File: src/rtl/display_pkg.sv
// Shared constants, state encoding and sign helper for the display scheduler
// and its serial binary-to-BCD converter.
package display_pkg;

    localparam int NUM_DIGITS  = 7;
    localparam int BCD_W       = 4;
    localparam int CONV_DIGITS = 10;
    localparam int DIG_W       = NUM_DIGITS * BCD_W;
    localparam int CONV_W      = CONV_DIGITS * BCD_W;

    localparam logic [DIG_W-1:0] SAT_DIGITS = 28'h9999999;

    typedef enum logic [1:0] {
        ST_IDLE,
        ST_LOAD,
        ST_SHIFT,
        ST_UPDATE
    } state_e;

    // Two's-complement magnitude; 0x80000000 maps to 2147483648 as unsigned.
    function automatic logic [31:0] abs32(input logic [31:0] x);
        return x[31] ? (~x + 32'd1) : x;
    endfunction

endpackage

File: src/rtl/display_scheduler_if.sv
// Source-request / display-output bundle between the datapath and the scheduler.
interface display_scheduler_if #(
    parameter int N_SRC = 4
) ();
    import display_pkg::*;

    localparam int SEL_W = $clog2(N_SRC);

    logic [N_SRC*32-1:0] src_data;
    logic [N_SRC-1:0]    src_req;
    logic                hold;
    logic [DIG_W-1:0]    digits;
    logic                neg;
    logic                ovf;
    logic [SEL_W-1:0]    sel;
    logic                valid;
    logic                busy;

    modport master (
        output src_data, src_req, hold,
        input  digits, neg, ovf, sel, valid, busy
    );

    modport slave (
        input  src_data, src_req, hold,
        output digits, neg, ovf, sel, valid, busy
    );

endinterface

File: src/rtl/bcd_serial_converter.sv
// Serial double-dabble: captures a 32-bit magnitude on start and produces
// 10 BCD digits after 32 add-3/shift steps.
module bcd_serial_converter
    import display_pkg::*;
(
    input  logic              clk,
    input  logic              reset,
    input  logic              start,
    input  logic [31:0]       mag,
    output logic              done,
    output logic [CONV_W-1:0] bcd
);

    logic [CONV_W-1:0] bcd_q, bcd_d;
    logic [CONV_W-1:0] adj;
    logic [31:0]       mag_q, mag_d;
    logic [4:0]        cnt_q, cnt_d;
    logic              run_q, run_d;

    always_comb begin
        adj = bcd_q;
        for (int k = 0; k < CONV_DIGITS; k++) begin
            if (bcd_q[k*BCD_W +: BCD_W] >= 4'd5) begin
                adj[k*BCD_W +: BCD_W] = bcd_q[k*BCD_W +: BCD_W] + 4'd3;
            end
        end
    end

    always_comb begin
        bcd_d = bcd_q;
        mag_d = mag_q;
        cnt_d = cnt_q;
        run_d = run_q;
        if (start) begin
            bcd_d = '0;
            mag_d = mag;
            cnt_d = '0;
            run_d = 1'b1;
        end else if (run_q) begin
            bcd_d = {adj[CONV_W-2:0], mag_q[31]};
            mag_d = {mag_q[30:0], 1'b0};
            cnt_d = cnt_q + 5'd1;
            if (cnt_q == 5'd31) begin
                run_d = 1'b0;
            end
        end
    end

    always_ff @(posedge clk or posedge reset) begin
        if (reset) begin
            bcd_q <= '0;
            mag_q <= '0;
            cnt_q <= '0;
            run_q <= 1'b0;
        end else begin
            bcd_q <= bcd_d;
            mag_q <= mag_d;
            cnt_q <= cnt_d;
            run_q <= run_d;
        end
    end

    // High during the final shift so the caller can leave SHIFT on that edge.
    assign done = run_q && (cnt_q == 5'd31);
    assign bcd  = bcd_q;

endmodule

File: src/rtl/display_scheduler.sv
// Round-robin time-sharing of the 7-digit display between N_SRC 32-bit sources,
// with dwell timing, sign-magnitude BCD conversion and registered outputs.
module display_scheduler
    import display_pkg::*;
#(
    parameter int N_SRC = 4,
    parameter int DWELL = 50_000_000
) (
    input  logic              clk,
    input  logic              reset,
    display_scheduler_if.slave bus
);

    localparam int SEL_W = $clog2(N_SRC);
    localparam int CNT_W = $clog2(DWELL);

    state_e            state_q, state_d;
    logic [SEL_W-1:0]  nxt_sel_q, nxt_sel_d;
    logic [SEL_W-1:0]  conv_src_q, conv_src_d;
    logic [SEL_W-1:0]  sel_q, sel_d;
    logic [CNT_W-1:0]  dwell_q, dwell_d;
    logic              adv_q, adv_d;
    logic              neg_c_q, neg_c_d;
    logic [DIG_W-1:0]  digits_q, digits_d;
    logic              neg_q, neg_d;
    logic              ovf_q, ovf_d;
    logic              valid_q, valid_d;
    logic              busy_q, busy_d;

    logic [31:0]       src_word [N_SRC];
    logic [31:0]       cap_word;
    logic              conv_start;
    logic              conv_done;
    logic [CONV_W-1:0] conv_bcd;
    logic [SEL_W-1:0]  cand;
    logic              cand_found;
    logic              adv_req;
    logic              at_boundary;
    logic              wrap;

    for (genvar g = 0; g < N_SRC; g++) begin : g_word
        assign src_word[g] = bus.src_data[g*32 +: 32];
    end

    assign cap_word   = src_word[nxt_sel_q];
    assign conv_start = (state_q == ST_LOAD);

    bcd_serial_converter u_conv (
        .clk   (clk),
        .reset (reset),
        .start (conv_start),
        .mag   (abs32(cap_word)),
        .done  (conv_done),
        .bcd   (conv_bcd)
    );

    // Nearest requester after the current select; smallest offset wins.
    always_comb begin
        cand       = nxt_sel_q;
        cand_found = 1'b0;
        for (int i = N_SRC - 1; i >= 1; i--) begin
            if (bus.src_req[SEL_W'((int'(nxt_sel_q) + i) % N_SRC)]) begin
                cand       = SEL_W'((int'(nxt_sel_q) + i) % N_SRC);
                cand_found = 1'b1;
            end
        end
    end

    assign wrap        = (dwell_q == CNT_W'(DWELL - 1));
    assign at_boundary = (state_q == ST_IDLE) || (state_q == ST_UPDATE);
    assign adv_req     = adv_q || (!bus.src_req[nxt_sel_q] && cand_found);

    always_comb begin
        state_d    = state_q;
        nxt_sel_d  = nxt_sel_q;
        conv_src_d = conv_src_q;
        sel_d      = sel_q;
        dwell_d    = dwell_q;
        adv_d      = adv_q;
        neg_c_d    = neg_c_q;
        digits_d   = digits_q;
        neg_d      = neg_q;
        ovf_d      = ovf_q;
        valid_d    = 1'b0;
        busy_d     = busy_q;

        if (!bus.hold) begin
            dwell_d = wrap ? '0 : dwell_q + CNT_W'(1);
            if (wrap) begin
                adv_d = 1'b1;
            end
            // Advances land only between conversions so sel always names the source shown.
            if (at_boundary && adv_req) begin
                if (cand_found) begin
                    nxt_sel_d = cand;
                end
                adv_d   = 1'b0;
                dwell_d = '0;
            end
        end

        case (state_q)
            ST_IDLE: begin
                if (|bus.src_req) begin
                    state_d = ST_LOAD;
                    busy_d  = 1'b1;
                end
            end
            ST_LOAD: begin
                neg_c_d    = cap_word[31];
                conv_src_d = nxt_sel_q;
                state_d    = ST_SHIFT;
            end
            ST_SHIFT: begin
                if (conv_done) begin
                    state_d = ST_UPDATE;
                    busy_d  = 1'b0;
                end
            end
            ST_UPDATE: begin
                if (|conv_bcd[CONV_W-1:DIG_W]) begin
                    ovf_d    = 1'b1;
                    digits_d = SAT_DIGITS;
                end else begin
                    ovf_d    = 1'b0;
                    digits_d = conv_bcd[DIG_W-1:0];
                end
                neg_d   = neg_c_q && (|conv_bcd);
                sel_d   = conv_src_q;
                valid_d = 1'b1;
                state_d = ST_IDLE;
            end
            default: state_d = ST_IDLE;
        endcase
    end

    always_ff @(posedge clk or posedge reset) begin
        if (reset) begin
            state_q    <= ST_IDLE;
            nxt_sel_q  <= '0;
            conv_src_q <= '0;
            sel_q      <= '0;
            dwell_q    <= '0;
            adv_q      <= 1'b0;
            neg_c_q    <= 1'b0;
            digits_q   <= '0;
            neg_q      <= 1'b0;
            ovf_q      <= 1'b0;
            valid_q    <= 1'b0;
            busy_q     <= 1'b0;
        end else begin
            state_q    <= state_d;
            nxt_sel_q  <= nxt_sel_d;
            conv_src_q <= conv_src_d;
            sel_q      <= sel_d;
            dwell_q    <= dwell_d;
            adv_q      <= adv_d;
            neg_c_q    <= neg_c_d;
            digits_q   <= digits_d;
            neg_q      <= neg_d;
            ovf_q      <= ovf_d;
            valid_q    <= valid_d;
            busy_q     <= busy_d;
        end
    end

    assign bus.digits = digits_q;
    assign bus.neg    = neg_q;
    assign bus.ovf    = ovf_q;
    assign bus.sel    = sel_q;
    assign bus.valid  = valid_q;
    assign bus.busy   = busy_q;

endmodule

File: src/flat_wrapper.sv
// flat-port wrapper written by rule: the top's interface ports become plain ports
module display_scheduler_flat import display_pkg::*;
#(
    parameter int N_SRC = 4,
    parameter int DWELL = 50_000_000
)
  (clk, reset, bus_src_data, bus_src_req, bus_hold, bus_digits, bus_neg, bus_ovf, bus_sel, bus_valid, bus_busy);
  display_scheduler_if #(.N_SRC(N_SRC)) bus_i ();
  input  logic clk;
  input  logic reset;
  input wire logic [$bits(bus_i.src_data)-1:0] bus_src_data;
  input wire logic [$bits(bus_i.src_req)-1:0] bus_src_req;
  input wire logic [$bits(bus_i.hold)-1:0] bus_hold;
  output wire logic [$bits(bus_i.digits)-1:0] bus_digits;
  output wire logic [$bits(bus_i.neg)-1:0] bus_neg;
  output wire logic [$bits(bus_i.ovf)-1:0] bus_ovf;
  output wire logic [$bits(bus_i.sel)-1:0] bus_sel;
  output wire logic [$bits(bus_i.valid)-1:0] bus_valid;
  output wire logic [$bits(bus_i.busy)-1:0] bus_busy;
  assign bus_i.src_data = bus_src_data;
  assign bus_i.src_req = bus_src_req;
  assign bus_i.hold = bus_hold;
  assign bus_digits = bus_i.digits;
  assign bus_neg = bus_i.neg;
  assign bus_ovf = bus_i.ovf;
  assign bus_sel = bus_i.sel;
  assign bus_valid = bus_i.valid;
  assign bus_busy = bus_i.busy;
  display_scheduler #(.N_SRC(N_SRC), .DWELL(DWELL)) u_core (.clk(clk), .reset(reset), .bus(bus_i));
endmodule
File: config.mk
export PLATFORM = ihp-sg13g2
export DESIGN_NAME = display_scheduler_flat
export DESIGN_NICKNAME = d
export VERILOG_FILES = /design/src/rtl/display_pkg.sv /design/src/rtl/display_scheduler_if.sv /design/src/rtl/bcd_serial_converter.sv /design/src/rtl/display_scheduler.sv /design/src/flat_wrapper.sv
export SDC_FILE = /design/constraint.sdc
export NUM_CORES = 1
export LEC_CHECK = 0
export BUFFER_PORTS_ARGS = -buffer_cell sg13g2_buf_2
export CAP_MARGIN = 30
export CORE_ASPECT_RATIO = 1.1
export CORE_MARGIN = 22
export CORE_UTILIZATION = 41
export DETAILED_ROUTE_END_ITERATION = 10
export GPL_TIMING_DRIVEN = 1
export SLEW_MARGIN = 20
export SYNTH_ARGS = -nofsm -noshare
export SYNTH_HDL_FRONTEND = slang
export SYNTH_SLANG_ARGS = --single-unit
File: constraint.sdc
create_clock -name clk -period 3.45 [get_ports clk]
set_input_delay 0.8625 -clock clk [delete_from_list [all_inputs] [get_ports clk]]
set_output_delay 0.8625 -clock clk [all_outputs]
set_load 0.01 [all_outputs]
-- Yosys cells after proc, flatten, opt, wreduce, memory -nomap -nowiden
Index checks and enable logic that the tools add are counted.
- bits in registers: 146
- bits in latches: 0
- RAM bits: 0
- memory bits (read-only): 0
- input bits: 135
- output and inout port bits: 34
- word-level logic and storage cells: 129
- memories kept: 0
- $add $sub $neg: 16
- multipliers: 0
- divide/modulo/power cells: 0
- $lt $le $gt $ge: 15
- equal/unequal tests: 7
- shift operators: 0
- muxes and demuxes: 53
- bitwise gates (word level): 3
- reductions and logical operators: 19
- operators with widths (cell ; number):
    2-to-1 mux 32 bit ; 5
    2-to-1 mux 40 bit ; 2
    binary-select mux 32 bit (select 2 bit) ; 1
    2-to-1 mux 26 bit ; 2
    greater-or-equal comparator 4 x 3 -> 1 bit (second input constant) ; 10
    OR reduction 40 bit ; 1
    adder 4 x 2 -> 4 bit (second input constant) ; 9
    2-to-1 mux 4 bit ; 9
    adder 32 x 1 -> 32 bit (second input constant) ; 1
    NOT 32 bit ; 1
    2-to-1 mux 28 bit ; 1
    adder 26 x 1 -> 26 bit (second input constant) ; 1
    == test 26 bit (second input constant) ; 1
    2-to-1 mux 1 bit ; 19
    less-than comparator 2 x 4 -> 1 bit (second input constant) ; 3
    OR reduction 12 bit ; 1
    2-to-1 mux 2 bit ; 5
    2-to-1 mux 5 bit ; 2
    binary-select mux 1 bit (select 2 bit) ; 4
    case mux 2 bit (4 select lines) ; 1
    nonzero test 2 bit ; 3
    adder 5 x 1 -> 5 bit (second input constant) ; 1
    == test 5 bit (second input constant) ; 1
    adder 2 bit (second input constant) ; 2
    21 further kinds ; 27

-- Longest topological paths before layout
- depth in word-level cells: 12
- mapped depth: 10
- depth with buffers taken out: 6

-- Hierarchy
From an unflattened synthesis, not the netlist that was laid out.
- cell total of the unflattened synthesis: 991
- area, all modules: 16085.7 um2
- modules (own cells, without submodules) (module ; times used ; cells each ; area each (um2)):
    display_scheduler ; 1 ; 520 ; 8629.2
    bcd_serial_converter ; 1 ; 471 ; 7456.5

-- Worst setup path after synthesis
OpenSTA, ideal clock, no wires.
- path kind: input to register
- start: input port bus_src_data[96]
- end: register u_core.u_conv.mag_q[30]
- setup time: 0.120 ns
- arrival: 2.057 ns
- required time: 3.330 ns
- setup slack: 1.273 ns
- cell stages on the path: 8
- buffers on the path: 2
- cells stage by stage: mux4_1 buf_1 nor4_2 nand4_1 buf_4 nor4_2 nand3b_1 and4_1
- word-level cells in the longest chain between the ends: 7
- ends and longest elaborated chain (element ; RTL line ; RTL):
    start: declaration ; flat_wrapper.sv:11 ; input wire logic [$bits(bus_i.src_data)-1:0] bus_src_data;
    binary-select mux 32 bit (select 2 bit) ; display_scheduler.sv:45 ; assign cap_word = src_word[nxt_sel_q];
    2-to-1 mux 32 bit (not written as such) (2 in series) ; display_scheduler.sv:45 ;
    NOT 32 bit ; display_pkg.sv:22 ; return x[31] ? (~x + 32'd1) : x;
    adder 32 x 1 -> 32 bit ; display_pkg.sv:22 ;
    2-to-1 mux 32 bit ; display_pkg.sv:22 ;
    2-to-1 mux 32 bit ; bcd_serial_converter.sv:34 ; if (start) begin
    end signal: assignment ; bcd_serial_converter.sv:57 ; mag_q <= mag_d;
    end: declaration ; bcd_serial_converter.sv:16 ; logic [31:0] mag_q, mag_d;
No other way between the ends. The select of a mux whose other input is x is not followed.
A chain may end at the register's enable or synchronous reset.

-- Final worst setup path
- start: register u_core.nxt_sel_q[0]
- end: register u_core.u_conv.mag_q[30]
- word-level cells in the longest chain between the ends: 8
- ends and longest elaborated chain (element ; RTL line ; RTL):
    start: declaration ; display_scheduler.sv:18 ; logic [SEL_W-1:0] nxt_sel_q, nxt_sel_d;
    start signal: assignment ; display_scheduler.sv:153 ; nxt_sel_q <= nxt_sel_d;
    NOT 2 -> 3 bit (not written as such) (*) ; display_scheduler.sv:45 ;
    binary-select mux 32 bit (select 2 bit) (*) ; display_scheduler.sv:45 ;
    2-to-1 mux 32 bit (not written as such) (*) (2 in series) ; display_scheduler.sv:45 ;
    NOT 32 bit ; display_pkg.sv:22 ;
    adder 32 x 1 -> 32 bit ; display_pkg.sv:22 ;
    2-to-1 mux 32 bit (*) ; display_pkg.sv:22 ;
    2-to-1 mux 32 bit (*) ; bcd_serial_converter.sv:34 ;
Mark *: on every way between the ends. The rest lies on a longest branch, timed or not. The select of a mux whose other input is x is not followed.

==> impl_metrics.py <==
metrics = {
    "run_status": {
        "outcome": "finished with violations",
        "violations": "max-fanout violations",
    },
    "sta": {
        "tightestPinTransition_ns": 0.5071,
        "finalCriticalPeriod_ns": 2.363,
        "setup_viol": 0,
        "maxSlewHeadroom_pct": 79.78,
        "fin_skew_ns": 0.01686,
        "drv_fanout": 1,
        "finalCritPeriodShare_pct": 68.51,
        "rsz0062_at_grt": "no",
        "max_freq_mhz": 423.1,
        "drv_slew": 0,
        "hold_viol": 0,
        "tns_ns": 0,
    },
    "detailed_routing": {
        "post_drt_wl_per_cell_um": 26.87,
        "vias": 7546,
        "drtIter0Drc": 343,
        "route.detailed.drc": 0,
        "drt-vias-per-instance": 6.195,
        "drtAntennaViolNets": 0,
        "first_pass_iters": 4,
        "wirelength_mm": 32.72,
    },
    "critical_path": {
        "worstSetupPathType": "reg2reg",
        "r2r_end": "u_core.u_conv.mag_q[30]",
        "worstPathArrival_ns": 2.62,
        "cp-start-kind": "flop",
        "r2r-start": "u_core.nxt_sel_q[0]",
        "worst_ep_required_time_ns": 3.71,
        "reg2reg_slack_ns": 1.09,
        "critPathCaptureType": "flop",
        "ff2ff_path_depth": 9,
        "path_max_fanout": 7,
    },
    "final_layout": {
        "fin_area_mm2": 0.01920,
        "area_growth_pct": 18.82,
        "n_fill_cell": 2222,
        "nets": 1341,
        "final_layout_size_suffix_gt1_share_pct": 18.72,
        "insertedDiodeCount": 0,
    },
    "cts": {
        "cts_root_buf": "buf_8",
        "insertion_delay_ns": 0.37,
        "holdBufCountCts": 0,
        "cts_resized": 0,
        "clockBufferDepth": 3,
        "htree_levels": 5,
        "cts_tree": "done",
        "clock_sinks": 146,
        "cts_buffers": 49,
        "postCtsSetupRepairBufs": 0,
        "clkSlewWorstSetupHoldPaths_ns": 0.03,
    },
    "placed_design": {
        "place_area_mm2": 0.01762,
        "globalplace.congestion": 0.6582,
        "portBuffers": 168,
        "dpl.hpwl_mm": 25.67,
    },
    "global_route": {
        "grt_use_total_pct": 7.408,
        "grt_use_metal2_pct": 17.32,
        "grt_max_degree": 17,
        "antenna_found_initial": 0,
        "grt_overflow_total": 0,
        "grt_pass1_vias": 7820,
        "grt_use_metal4_pct": 0,
        "grt_busiest_layer": "Metal2",
        "grt_pass1_wl_mm": 51.73,
        "grt_use_metal3_pct": 12.72,
    },
    "die": {
        "die_x_um": 233.3,
        "die-height_um": 252.2,
        "core_mm2": 0.03860,
        "ios": 169,
        "nWellTaps": 0,
        "die_area_mm2": 0.05884,
        "num_rows": 54,
        "start_util_pct": 41.86,
    },
    "synthesis": {
        "synth_top_area_share_pct": 44.26,
        "synth_top_area_cell": "dfrbpq_1",
        "synth_common_cells": "146 x dfrbpq_1, 127 x nor2_1, 101 x o21ai_1",
        "synth-seq-cells": 146,
        "synthCells": 982,
        "synth-seq-area-share_pct": 44.26,
        "syn_nets": 1117,
        "avgSynthCellArea_um2": 16.46,
        "yosys_warnings": 1,
        "yosysMostFrequentCell": "dfrbpq_1",
        "yosys-top-cells-area": "dfrbpq_1 44%, mux4_1 8.0%, nor2_1 5.7%, o21ai_1 5.7%, mux2_1 4.7%",
        "synth.distinct_cells": 33,
        "synthesis.area_mm2": 0.01616,
        "synth_top_flop_cell": "dfrbpq_1",
    },
    "hold_path": {
        "min_from": "u_core.bus.digits[9]",
        "holdPathEnd": "u_core.bus.digits[9]",
        "min_path_cells": 2,
        "min_path_type": "reg2reg",
    },
    "power_and_ir_drop": {
        "ir_drop_mv": 3.846,
        "fin_total_pwr_uw": 8084,
        "leakage_uw": 1.331,
        "p_per_area_mw_per_mm2": 421.0,
    },
    "run": {
        "max_cap_violations": 0,
    },
}
[state kept, by name, indices dropped and copies added (netlist names)]
register and count:
u_core.adv_q 1, u_core.bus.busy 1, u_core.bus.digits 28, u_core.bus.neg 1, u_core.bus.ovf 1, u_core.bus.sel 2, u_core.bus.valid 1, u_core.conv_src_q 2
u_core.dwell_q 26, u_core.neg_c_q 1, u_core.nxt_sel_q 2, u_core.state_q 2, u_core.u_conv.bcd 40, u_core.u_conv.cnt_q 5, u_core.u_conv.mag_q 32, u_core.u_conv.run_q 1
[stage by stage]
stage / worst slack, ns / util (%) / hold slack, ns / instances
detailed placement: 1.053 / 45.64 / 0.2763 / 1155
global route: 0.9326 / 49.74 / 0.2957 / 1218
global placement: 1.064 / 45.64 / 0.2752 / 1155
finish: 1.087 / 49.74 / 0.2781 / 1218
floorplan: 1.109 / - / 0.2623 / 982
CTS: 1.101 / 49.74 / 0.2832 / 1218
[logic make-up (layout without fill, tap and decap cells)]
group | count (synthesis) | count (layout) | synth area share (%)
compound gates | 202 | 202 | 12.03
mux | 76 | 76 | 12.73
flops | 146 | 146 | 44.26
buf+inv | 133 | 369 | 6.165
simple gates | 370 | 370 | 19.86
xor+xnor | 55 | 55 | 4.941
[where the power goes]
part	switching, uW	internal [uW]	total, uW
Sequential	334	3170	3500
Clock	596	1380	1980
Combinational	1340	1260	2600
[worst max path at each step]
| stage | start | endpoint | cells after the start |
|---|---|---|---|
| after CTS | u_core.nxt_sel_q[0] | u_core.u_conv.mag_q[30] | 9 |
| after global routing | u_core.nxt_sel_q[0] | u_core.u_conv.mag_q[26] | 9 |
| after floorplan | reset | u_core.adv_q | 1 |
| final | u_core.nxt_sel_q[0] | u_core.u_conv.mag_q[30] | 9 |
| after global placement | bus_src_data[103] | u_core.u_conv.mag_q[30] | 8 |
| after detailed placement | bus_src_data[69] | u_core.u_conv.mag_q[30] | 8 |
[worst max-delay path, stage by stage, from the launching register on]
cell	delay, ns
dfrbpq_1	0.31
buf_2	0.22
buf_1	0.29
mux4_1	0.38
nor4_1	0.18
nand4_1	0.13
buf_1	0.17
nor4_2	0.29
nand3b_1	0.13
and4_1	0.14
[cell type report]
type / instances / area [um^2] / area share, %
multi-input combinational: 703 / 8011 / 41.72
sequential: 146 / 7152 / 37.25
clock inverter: 14 / 76.20 / 0.3969
clock buffer: 49 / 1504 / 7.834
timing repair buffer: 265 / 2232 / 11.62
inverter: 41 / 225.0 / 1.172
[layer usage]
metal	vias up	routed length (um)	share of wire, %
Metal2	3398	16200	50
Metal5	-	0	0
Metal3	107	15890	49
Metal1	4041	-	-
Metal4	0	633	1.9
[cells in the final DEF (no fill, tap or decap)]
| cell type | synthesis | routed |
|---|---|---|
| buf_2 | 4 | 170 |
| dfrbpq_1 | 146 | 146 |
| nor2_1 | 127 | 127 |
| o21ai_1 | 101 | 101 |
| buf_1 | 83 | 95 |
| nand2_1 | 78 | 78 |
| a21oi_1 | 68 | 68 |
| inv_1 | 41 | 54 |
| mux2_1 | 42 | 42 |
| xor2_1 | 37 | 37 |
| mux4_1 | 34 | 34 |
| nor3_1 | 33 | 33 |
| nand3_1 | 33 | 33 |
| buf_8 | 0 | 33 |
| nand4_1 | 21 | 21 |
| and2_1 | 19 | 19 |
| xnor2_1 | 18 | 18 |
| buf_16 | 2 | 16 |
| a22oi_1 | 14 | 14 |
| nor4_1 | 12 | 12 |
| or2_1 | 11 | 11 |
| a221oi_1 | 10 | 10 |
| a21o_1 | 9 | 9 |
| nand2b_1 | 7 | 7 |
| nor4_2 | 6 | 6 |
| and3_1 | 5 | 5 |
| and4_1 | 5 | 5 |
| nor2b_1 | 3 | 3 |
| or4_1 | 3 | 3 |
| nand3b_1 | 3 | 3 |
| or3_1 | 2 | 2 |
| nor2_2 | 1 | 1 |
| inv_2 | 0 | 1 |
| nor3_2 | 1 | 1 |
No activity file was read; power rests on OpenSTA's default activity.
